===== src/rtl/div_restaurador_8bits_pkg.sv =====
// Shared encodings and constants for the 8-bit restoring divider.
// Kept separate so the FSM and any future display logic agree on them.
package div_restaurador_8bits_pkg;

  typedef enum logic [1:0] {
    ST_IDLE = 2'd0,
    ST_CALC = 2'd1,
    ST_DONE = 2'd2
  } state_t;

  localparam logic [2:0] ITER_LAST     = 3'd7;
  localparam logic [7:0] DIV0_QUOTIENT = 8'hFF;

endpackage


===== src/rtl/SubComp8bits.sv =====
// Combinational 8-bit ripple-borrow subtractor: S = A - B - Bin.
// Bout is the borrow out of the MSB, i.e. set when A < B + Bin.
module SubComp8bits (
  input  logic [7:0] A,
  input  logic [7:0] B,
  input  logic       Bin,
  output logic [7:0] S,
  output logic       Bout
);

  logic [8:0] borrow;

  assign borrow[0] = Bin;

  generate
    for (genvar gi = 0; gi < 8; gi++) begin : g_stage
      assign S[gi]        = A[gi] ^ B[gi] ^ borrow[gi];
      assign borrow[gi+1] = (~A[gi] & B[gi]) | (~(A[gi] ^ B[gi]) & borrow[gi]);
    end
  endgenerate

  assign Bout = borrow[8];

endmodule


===== src/rtl/div_restaurador_8bits.sv =====
// Sequential 8-bit unsigned restoring divider, one quotient bit per clock.
// Trial subtraction is done by SubComp8bits; FSM and shift registers live here.
module div_restaurador_8bits
  import div_restaurador_8bits_pkg::*;
#(
  parameter int N_BITS = 8
) (
  input  logic              clk,
  input  logic              rst_n,
  input  logic              start,
  input  logic [N_BITS-1:0] dividend,
  input  logic [N_BITS-1:0] divisor,
  output logic [N_BITS-1:0] quotient,
  output logic [N_BITS-1:0] remainder,
  output logic              busy,
  output logic              done,
  output logic              div_zero
);

  state_t state_reg, state_next;

  logic [N_BITS-1:0] q_reg, q_next;
  logic [N_BITS-1:0] r_reg, r_next;
  logic [N_BITS-1:0] d_reg, d_next;
  logic [2:0]        count_reg, count_next;
  logic [N_BITS-1:0] quo_reg, quo_next;
  logic [N_BITS-1:0] rem_reg, rem_next;
  logic              busy_reg, busy_next;
  logic              done_reg, done_next;
  logic              dz_reg, dz_next;

  // R stays below 2^i before shift i, so the shifted value always fits in 8 bits.
  logic [N_BITS-1:0] r_shift;
  logic [N_BITS-1:0] diff;
  logic              borrow_out;

  assign r_shift = {r_reg[N_BITS-2:0], q_reg[N_BITS-1]};

  SubComp8bits u_sub (
    .A    (r_shift),
    .B    (d_reg),
    .Bin  (1'b0),
    .S    (diff),
    .Bout (borrow_out)
  );

  always_ff @(posedge clk) begin
    if (!rst_n) begin
      state_reg <= ST_IDLE;
    end else begin
      state_reg <= state_next;
    end
  end

  always_comb begin
    state_next = state_reg;
    case (state_reg)
      ST_IDLE: begin
        if (start) begin
          state_next = (divisor == '0) ? ST_DONE : ST_CALC;
        end
      end
      ST_CALC: begin
        if (count_reg == ITER_LAST) begin
          state_next = ST_DONE;
        end
      end
      ST_DONE: state_next = ST_IDLE;
      default: state_next = ST_IDLE;
    endcase
  end

  // busy/done are registered from the state, so they trail it by one cycle.
  always_comb begin
    q_next     = q_reg;
    r_next     = r_reg;
    d_next     = d_reg;
    count_next = count_reg;
    quo_next   = quo_reg;
    rem_next   = rem_reg;
    dz_next    = dz_reg;
    busy_next  = (state_reg == ST_CALC);
    done_next  = (state_reg == ST_DONE);

    case (state_reg)
      ST_IDLE: begin
        if (start) begin
          count_next = '0;
          d_next     = divisor;
          if (divisor == '0) begin
            q_next  = DIV0_QUOTIENT;
            r_next  = dividend;
            dz_next = 1'b1;
          end else begin
            q_next  = dividend;
            r_next  = '0;
            dz_next = 1'b0;
          end
        end
      end
      ST_CALC: begin
        if (!borrow_out) begin
          r_next = diff;
          q_next = {q_reg[N_BITS-2:0], 1'b1};
        end else begin
          r_next = r_shift;
          q_next = {q_reg[N_BITS-2:0], 1'b0};
        end
        count_next = count_reg + 3'd1;
      end
      ST_DONE: begin
        quo_next = q_reg;
        rem_next = r_reg;
      end
      default: ;
    endcase
  end

  always_ff @(posedge clk) begin
    if (!rst_n) begin
      q_reg     <= '0;
      r_reg     <= '0;
      d_reg     <= '0;
      count_reg <= '0;
      quo_reg   <= '0;
      rem_reg   <= '0;
      busy_reg  <= 1'b0;
      done_reg  <= 1'b0;
      dz_reg    <= 1'b0;
    end else begin
      q_reg     <= q_next;
      r_reg     <= r_next;
      d_reg     <= d_next;
      count_reg <= count_next;
      quo_reg   <= quo_next;
      rem_reg   <= rem_next;
      busy_reg  <= busy_next;
      done_reg  <= done_next;
      dz_reg    <= dz_next;
    end
  end

  assign quotient  = quo_reg;
  assign remainder = rem_reg;
  assign busy      = busy_reg;
  assign done      = done_reg;
  assign div_zero  = dz_reg;

endmodule


===== config.mk =====
export PLATFORM = ihp-sg13g2
export DESIGN_NAME = div_restaurador_8bits
export DESIGN_NICKNAME = d
export VERILOG_FILES = /design/src/rtl/div_restaurador_8bits_pkg.sv /design/src/rtl/SubComp8bits.sv /design/src/rtl/div_restaurador_8bits.sv
export SDC_FILE = /design/constraint.sdc
export NUM_CORES = 1
export LEC_CHECK = 0
export ABC_AREA = 1
export CORE_UTILIZATION = 51
export DETAILED_ROUTE_END_ITERATION = 10
export DONT_BUFFER_PORTS = 1
export PLACE_DENSITY = 0.68
export SLEW_MARGIN = 20
export SYNTH_ARGS = -nofsm -noshare
export SYNTH_HDL_FRONTEND = slang
export SYNTH_HIERARCHICAL = 1
export SYNTH_SLANG_ARGS = --single-unit

===== constraint.sdc =====
create_clock -name clk -period 1.9 [get_ports clk]
set_clock_uncertainty 0.2 [all_clocks]
set_input_delay 0.285 -clock clk [delete_from_list [all_inputs] [get_ports clk]]
set_output_delay 0.285 -clock clk [all_outputs]
set_load 0.01 [all_outputs]

==> flow_summary_export.csv, run 1 <==
group,metric,value,unit
die,die_y,134,um
synth,synth_area,4990,um2
route,vias,2180,
synth,synth_area_leaders,"dfrbpq_1 47%, a21oi_1 8.5%, o21ai_1 8.2%",
global_route,overflow,0,
worst_setup_path,critPathMaxFanout,6,
worst_setup_path,crit_top_cell,"nand2_2",
place,dp_slack,78.7,ps
worst_setup_path,worstSetupEndpointType,"flip-flop",
die,taps,0,
pwr,peakVddDrop,7.82,mV
pwr,power,2.33,mW
die,core,9300,um2
min_path,min_from,"rst_n",
global_route,grt_use_total,0.0688,
job,drv_cap,0,
global_route,grt_max_degree,43,
timing,hold_violations,0,
route,drt-vias-per-instance,5.33,
synth,synth.distinct_cells,23,
worst_setup_path,arrival,1700,ps
route,dr.pass1.iters,4,
timing,fmax,560,MHz
route,ant_nets,0,
worst_setup_path,path_class,"flip-flop to flip-flop",
timing,period_minus_slack,1790,ps
global_route,grt_pass1_wl,13700,um
clocking,clock_sinks,48,
timing,slew_viol_final,0,
clocking,htreeDepth,3,
synth,yosysSeqAreaShare,0.471,
synth,syn_avg_cell_area,15.1,um2
clocking,cts-root-buf,"buf_4",
route,metal3_length,3900,um
min_path,min_path_type,"primary input to flip-flop",
timing,fin_tns_setup,0,ps
worst_setup_path,r2r-start,"q_reg[7]$_SDFFE_PN0P_",
clocking,cts_buffers,9,
synth,ys_warn_count,4,
worst_setup_path,reg2reg_depth,22,
place,dp.final_hpwl,6500,um
timing,post-route-period-util,0.940,
timing,slew_headroom,0.861,
synth,yosys.area.top_type,"dfrbpq_1",
die,dieArea,17900,um2
synth,synth-seq-cells,48,
worst_setup_path,cp_num_buf_inv,2,
clocking,max-clock-path-buffers,2,
worst_setup_path,worst_path_largest_cell_delay,210,ps
route,metal4_wirelength,101,um
clocking,clock_latency,230,ps
place,dpl_cell_area,5130,um2
route,wl_per_cell,21.4,um
timing,rsz0062_at_grt,"yes",
worst_setup_path,critPathLaunchType,"flip-flop",
global_route,antenna_found_initial,0,
worst_setup_path,crit_slowest_cell,"dfrbpq_2",
worst_setup_path,critPathLaunch,"q_reg[7]$_SDFFE_PN0P_",
final_layout,syn_to_final_growth,11.2,%
worst_setup_path,crit_path_cell_trace,"inv_4, nand2_2, o21ai_1, nand2_1, nand2_2, nand2_2, nand2_2, nand2_2, nand2_2, nand2_2, nand2_2, nand2_2, nand2_2, nand2_2, nand2_2, nand2_2, nand2_2, buf_2, nor2_1, nor2_1, a21oi_1, a21oi_1",
place,port_buffers,0,
route,postRouteWirelength,8770,um
die,io_pins,38,
pwr,power.density,420,nW/um2
final_layout,nFillCells,515,
pwr,p_leak,256,nW
outcome,status,"finished clean",
route,drcViolationCount,0,
timing,setup_viol,0,
synth,syn_inst,331,
final_layout,drive_above_1_share,0.103,
synth,synth_ff_type,"dfrbpq_1",
route,drt_iter0_drc,106,
final_layout,finalInstanceArea,5550,um2
clocking,clkSlewWorstSetupHoldPaths,50,ps
die,start_util,0.537,
min_path,worstHoldPathCells,2,
min_path,worstHoldEndpoint,"done$_SDFF_PN0_",
global_route,grt_pass1_vias,2196,
worst_setup_path,crit_family,"simple AND/OR/NAND/NOR gates",
final_layout,nets,430,
worst_setup_path,r2r_slack,110,ps
die,rows,25,
die,fp.dieW,134,um
place,place.gp.congestion,0.481,
clocking,cts_tree,"built",
final_layout,insertedDiodeCount,0,
route,routedLengthmetal2,4760,um
timing,final.setup.worst_slack,114,ps
worst_setup_path,required,1810,ps
timing,drv_fanout,0,
synth,yosysTopAreaCellShare,0.471,
worst_setup_path,r2r-end,"r_reg[7]$_SDFFE_PN0P_",
timing,tightestPinTransition,349,ps
timing repair:
action / CTS / global route
endpoints found under the setup margin: 0 / 9
endpoints found under the hold margin: 42 / 2
setup buffers: 0 / 7
resized for setup: 0 / 11
hold buffers: 7 / 2
cell usage after synthesis, types with 2 or more instances:
| master | n |
|---|---|
| o21ai_1 | 45 |
| nor2_2 | 3 |
| buf_1 | 2 |
| a21oi_1 | 47 |
| inv_1 | 31 |
| nand2b_1 | 15 |
| nor3_1 | 5 |
| nand2_2 | 14 |
| nand3_1 | 10 |
| a21oi_2 | 4 |
| buf_4 | 7 |
| nor2b_1 | 4 |
| buf_2 | 3 |
| xnor2_1 | 14 |
| dfrbpq_1 | 48 |
| nand2_1 | 33 |
| nor2_1 | 34 |
| buf_8 | 7 |
power by group:
group	internal, mW	switching (mW)
Sequential	1.46	0.0486
Clock	0.174	0.209
Combinational	0.189	0.247
how the worst max path moves through the flow:
stage                                  to  slack, ps  depth (start not counted)
floorplan           r_reg[6]$_SDFFE_PN0P_        170                         23
global placement    r_reg[6]$_SDFFE_PN0P_        140                         22
detailed placement  r_reg[2]$_SDFFE_PN0P_         80                         22
CTS                 r_reg[7]$_SDFFE_PN0P_         70                         22
global route        q_reg[0]$_SDFFE_PN0P_        -50                         21
finish              r_reg[7]$_SDFFE_PN0P_        110                         22
per-stage QoR:
stage	hold slack (ps)	util	instances
after global placement	73.3	0.552	378
after global routing	15.1	0.597	409
after CTS	1.39	0.578	394
after floorplan	64.6	-	379
final	25.7	0.597	409
after detailed placement	92.0	0.552	378
routing by layer:
| layer | global-route usage | share of wire |
|---|---|---|
| Metal2 | 0.176 | 0.54 |
| Metal3 | 0.107 | 0.45 |
| Metal4 | 0 | 0.012 |
| Metal5 | 0 | 0 |
layout by cell type (no fill, tap or decap):
master,Yosys,routed
a21oi_1,47,47
a21oi_2,4,4
buf_1,2,28
buf_2,3,2
buf_4,7,9
buf_8,7,2
dfrbpq_1,48,46
dfrbpq_2,0,2
dlygate4sd3_1,0,9
inv_1,31,31
inv_4,1,1
inv_8,1,1
nand2_1,33,31
nand2_2,14,16
nand2b_1,15,15
nand3_1,10,10
nor2_1,34,32
nor2_2,3,5
nor2b_1,4,4
nor3_1,5,5
o21ai_1,45,45
tiehi,1,48
tielo,1,2
xnor2_1,14,14
logic make-up (layout without fill, tap and decap cells):
kind of cell	after synthesis	count (layout)	share of synthesized area
compound gates	96	96	0.179
xor+xnor	14	14	0.0407
buf+inv	53	83	0.110
flops	48	48	0.471
other cells	2	50	0.00291
simple gates	118	118	0.196
cell type report:
cell class              count  area, um2  area share
flip-flops and latches     48       2360       0.424
multi-input cells         228       2090       0.376
tie cells                  50        363      0.0654
inverters                  33        198      0.0356
repair buffers             41        415      0.0748
clock buffers               9        131      0.0235
Power figures use the tool's default switching activity.
==> run 2: changes to the inputs <==
CELL_PAD_IN_SITES_DETAIL_PLACEMENT = 1   (was unset)
CELL_PAD_IN_SITES_GLOBAL_PLACEMENT = 1   (was unset)
CORE_UTILIZATION = 49   (was 51)
PLACE_DENSITY = unset   (was 0.68)
PLACE_DENSITY_LB_ADDON = 0.1   (was unset)
==> flow_summary_export.csv, run 2 (synthesis gave the netlist of run 1 again) <==
group,metric,value,unit
worst_setup_path,crit_path_cell_trace,"xnor2_1, nand2_1, nand2_2, nand2_2, nand2_2, nand2_2, nand2_2, nand2_2, nand2_2, nand2_2, nand2_2, nand2_2, nand2_2, nand2_2, nand2_2, buf_8, nor2_1, nor2_1, a21oi_2, a21oi_1",
timing,setup_viol,0,
worst_setup_path,path_class,"flip-flop to flip-flop",
worst_setup_path,crit_top_cell,"nand2_2",
route,dr.pass1.iters,4,
clocking,cts_buffers,9,
timing,drv_fanout,0,
final_layout,drive_above_1_share,0.111,
timing,tightestPinTransition,462,ps
global_route,grt_pass1_vias,2352,
worst_setup_path,r2r-end,"r_reg[0]$_SDFFE_PN0P_",
clocking,clock_latency,240,ps
timing,period_minus_slack,1840,ps
final_layout,syn_to_final_growth,12.5,%
worst_setup_path,r2r_slack,60,ps
clocking,clock_sinks,48,
die,die_y,136,um
timing,fin_tns_setup,0,ps
clocking,cts_tree,"built",
die,taps,0,
timing,fmax,544,MHz
pwr,power.density,425,nW/um2
die,rows,26,
route,vias,2297,
global_route,overflow,0,
global_route,grt_max_degree,43,
die,dieArea,18500,um2
die,fp.dieW,136,um
global_route,grt_use_total,0.0753,
min_path,min_path_type,"primary input to flip-flop",
route,drt-vias-per-instance,5.56,
route,drt_iter0_drc,129,
die,start_util,0.506,
worst_setup_path,worstSetupEndpointType,"flip-flop",
timing,slew_headroom,0.816,
clocking,max-clock-path-buffers,2,
final_layout,insertedDiodeCount,0,
clocking,htreeDepth,3,
timing,slew_viol_final,0,
route,wl_per_cell,24.3,um
worst_setup_path,critPathLaunch,"d_reg[1]$_SDFFE_PN0P_",
route,postRouteWirelength,10100,um
pwr,p_leak,247,nW
final_layout,finalInstanceArea,5620,um2
timing,post-route-period-util,0.968,
die,core,9860,um2
final_layout,final_cell_mix,"48 x tiehi, 46 x dfrbpq_1, 45 x o21ai_1",
final_layout,nets,434,
clocking,clkSlewWorstSetupHoldPaths,50,ps
timing,hold_violations,0,
outcome,status,"finished clean",
place,dpl_cell_area,5150,um2
worst_setup_path,reg2reg_depth,20,
worst_setup_path,required,1820,ps
worst_setup_path,critPathMaxFanout,6,
global_route,antenna_found_initial,0,
place,place.gp.congestion,0.460,
clocking,cts-root-buf,"buf_4",
worst_setup_path,worst_path_largest_cell_delay,210,ps
worst_setup_path,critPathLaunchType,"flip-flop",
job,drv_cap,0,
pwr,peakVddDrop,4.05,mV
worst_setup_path,arrival,1750,ps
route,ant_nets,0,
worst_setup_path,endpoint,"r_reg[0]$_SDFFE_PN0P_",
place,dp.final_hpwl,7220,um
global_route,grt_pass1_wl,15200,um
route,drcViolationCount,0,
place,port_buffers,0,
die,io_pins,38,
final_layout,final_common_cell,"tiehi",
final_layout,nFillCells,708,
worst_setup_path,r2r-start,"d_reg[1]$_SDFFE_PN0P_",
worst_setup_path,crit_slowest_cell,"dfrbpq_1",
run 2: changes by cell type in the layout (fill, tap and decap cells not counted), sizes merged:
cell	previous run	this run
buf	41	45
run 2: cell type report:
class,count,area (um2),share of cell area
sequential,48,2360,0.419
multi-input combinational,228,2120,0.376
timing repair buffer,45,457,0.0814
tie,50,363,0.0646
inverter,33,198,0.0352
clock buffer,9,131,0.0232
run 2: worst min path at each step:
stage | from | to | depth (start not counted)
after floorplan | count_reg[1]$_SDFFE_PN0P_ | count_reg[1]$_SDFFE_PN0P_ | 2
after detailed placement | count_reg[1]$_SDFFE_PN0P_ | count_reg[1]$_SDFFE_PN0P_ | 2
after global placement | count_reg[1]$_SDFFE_PN0P_ | count_reg[1]$_SDFFE_PN0P_ | 2
after global routing | dividend[3] | r_reg[3]$_SDFFE_PN0P_ | 3
final | dividend[7] | r_reg[7]$_SDFFE_PN0P_ | 3
after CTS | divisor[4] | d_reg[4]$_SDFFE_PN0P_ | 2
run 2: metrics by stage:
stage          hold WS [ps]  power, mW  setup WS, ps  std cells  utilization
3_5_place_dp           99.0       1.91         -13.2        379        0.522
2_1_floorplan          64.6       1.84           168        379            -
3_3_place_gp           74.8       1.90          39.6        379        0.522
6_report               29.8       2.39          60.8        413        0.570
5_1_grt                22.3       2.50          -114        413        0.570
4_1_cts                5.28       2.33          13.9        396        0.549
run 2: metal layers:
layer / global-route usage / vias up / wire length (um)
Metal3: 0.103 / 48 / 3900
Metal1: - / 1219 / -
Metal2: 0.212 / 1030 / 5780
Metal4: 0 / 0 / 370
Metal5: 0 / - / 0
run 2: power breakdown:
group	internal, mW	total [mW]	switching [mW]
registers	1.46	1.51	0.0474
clock network	0.174	0.399	0.224
logic	0.207	0.482	0.275
total	1.84	2.39	0.547
run 2: critical path: cells and delay by family, from the launching register on:
| kind | cells | cell delay [ps] |
|---|---|---|
| buffers and inverters | 1 | 90 |
| AO/OA/AOI/OAI | 2 | 190 |
| flip-flops | 1 | 210 |
| XOR/XNOR | 1 | 130 |
| AND/OR/NAND/NOR | 16 | 900 |
run 2: what timing repair did:
action                                  CTS  global route
hold buffers                              8             1
setup buffers                             0            10
endpoints found under the setup margin    3             9
resized for setup                         2            13
hold endpoints to repair                 42             1
pin swaps                                 0             6
==> run 3: changes to the inputs <==
RECOVER_POWER = 100   (was unset)
==> flow_summary_export.csv, run 3 (synthesis gave the netlist of run 1 again) <==
group,metric,value,unit
route,drt_iter0_drc,130,
global_route,grt_pass1_vias,2352,
global_route,grt_pass1_wl,15200,um
worst_setup_path,reg2reg_depth,20,
clocking,cts-root-buf,"buf_4",
worst_setup_path,cp_num_cells,20,
timing,setup_viol,0,
route,routedLengthmetal2,5840,um
final_layout,final_cell_mix,"48 x tiehi, 46 x dfrbpq_1, 45 x o21ai_1",
die,taps,0,
final_layout,drive_above_1_share,0.107,
route,drt-vias-per-instance,5.56,
clocking,htreeDepth,3,
route,vias,2297,
final_layout,nets,434,
final_layout,syn_to_final_growth,12.2,%
job,drv_cap,0,
route,metal3_length,3900,um
timing,fin_tns_setup,0,ps
timing,slew_headroom,0.814,
route,ant_nets,0,
die,fp.dieW,136,um
clocking,cts_tree,"built",
clocking,clock_sinks,48,
die,io_pins,38,
timing,post-route-period-util,0.973,
die,dieArea,18500,um2
worst_setup_path,arrival,1760,ps
worst_setup_path,critPathMaxFanout,6,
pwr,intPower,1.84,mW
final_layout,finalInstanceArea,5600,um2
place,dp.final_hpwl,7220,um
worst_setup_path,path_class,"flip-flop to flip-flop",
worst_setup_path,crit_slowest_cell,"dfrbpq_1",
worst_setup_path,worst_path_largest_cell_delay,210,ps
pwr,p_leak,247,nW
global_route,overflow,0,
pwr,pwr-share-comb,0.202,
timing,tightestPinTransition,466,ps
clocking,max-clock-path-buffers,2,
die,core,9860,um2
place,dpl_cell_area,5150,um2
pwr,power,2.39,mW
pwr,p_sw_frac,0.228,
global_route,grt_use_total,0.0753,
timing,fmax,541,MHz
worst_setup_path,worstSetupEndpointType,"flip-flop",
die,rows,26,
route,drcViolationCount,0,
global_route,antenna_found_initial,0,
place,place.gp.congestion,0.460,
timing,hold_violations,0,
timing,period_minus_slack,1850,ps
final_layout,final_common_cell,"tiehi",
route,wl_per_cell,24.3,um
pwr,p_clk_frac,0.166,
route,metal4_wirelength,309,um
pwr,p_switching,0.543,mW
final_layout,insertedDiodeCount,0,
timing,drv_fanout,0,
worst_setup_path,critPathLaunchType,"flip-flop",
worst_setup_path,crit_family,"simple AND/OR/NAND/NOR gates",
min_path,min_path_type,"primary input to flip-flop",
pwr,p_seq_frac,0.632,
route,dr.pass1.iters,4,
timing,slew_viol_final,0,
die,die_y,136,um
worst_setup_path,cp_num_buf_inv,1,
clocking,clock_latency,230,ps
place,port_buffers,0,
global_route,grt_max_degree,43,
outcome,status,"finished clean",
worst_setup_path,crit_path_cell_trace,"xnor2_1, nand2_1, nand2_2, nand2_2, nand2_2, nand2_2, nand2_2, nand2_2, nand2_2, nand2_2, nand2_2, nand2_2, nand2_2, nand2_2, nand2_2, buf_8, nor2_1, nor2_1, a21oi_2, a21oi_1",
worst_setup_path,required,1810,ps
worst_setup_path,crit_top_cell,"nand2_2",
route,postRouteWirelength,10000,um
clocking,clkSlewWorstSetupHoldPaths,50,ps
clocking,cts_buffers,9,
pwr,peakVddDrop,4.05,mV
die,start_util,0.506,
pwr,power.density,426,nW/um2
min_path,worstHoldPathCells,3,
==> run 3: per-layer routing <==
metal	GRT usage	share of wire	up-vias
Metal1	-	-	1220
Metal2	0.212	0.58	1033
Metal3	0.103	0.39	44
Metal4	0	0.031	0
Metal5	0	0	-
==> run 3: metrics by stage <==
step / cells / hold slack [ps] / setup slack, ps / util
final: 413 / 33.2 / 51.7 / 0.568
after global routing: 413 / 22.3 / -114 / 0.568
after CTS: 396 / 5.28 / 13.9 / 0.549
after detailed placement: 379 / 99.0 / -13.2 / 0.522
after global placement: 379 / 74.8 / 39.6 / 0.522
after floorplan: 379 / 64.6 / 168 / -
==> run 3: repair_timing <==
item	in CTS	in global routing
resized for setup	2	13
hold endpoints to repair	42	1
setup buffers	0	10
hold buffers	8	1
setup endpoints to repair	3	9
pin swaps	0	6
==> run 3: layout make-up <==
type                    instances  area (um2)
flip-flops and latches         48        2360
clock buffers                   9         131
inverters                      33         185
multi-input cells             228        2110
fillers                       709        4260
tie cells                      50         363
repair buffers                 45         457
==> run 3: power groups by stage <==
| stage | clock (mW) | combinational (mW) | sequential (mW) |
|---|---|---|---|
| detailed placement | 0 | 0.381 | 1.53 |
| global route | 0.450 | 0.537 | 1.52 |
| finish | 0.396 | 0.482 | 1.51 |
| CTS | 0.412 | 0.409 | 1.51 |
| floorplan | 0 | 0.331 | 1.51 |
| global placement | 0 | 0.370 | 1.53 |
==> run 3: worst paths after layout <==
check | endpoint | from | slack, ps
max | r_reg[0]$_SDFFE_PN0P_ | d_reg[1]$_SDFFE_PN0P_ | 50
min | r_reg[7]$_SDFFE_PN0P_ | dividend[7] | 30
max reg2reg | r_reg[0]$_SDFFE_PN0P_ | d_reg[1]$_SDFFE_PN0P_ | 50
min reg2reg | quotient[0]$_SDFFE_PN0P_ | q_reg[0]$_SDFFE_PN0P_ | 110
==> run 3: worst min-delay path, delay by kind of cell <==
kind            cells  cell delay (ps)
compound gates      1               50
simple gates        2              110
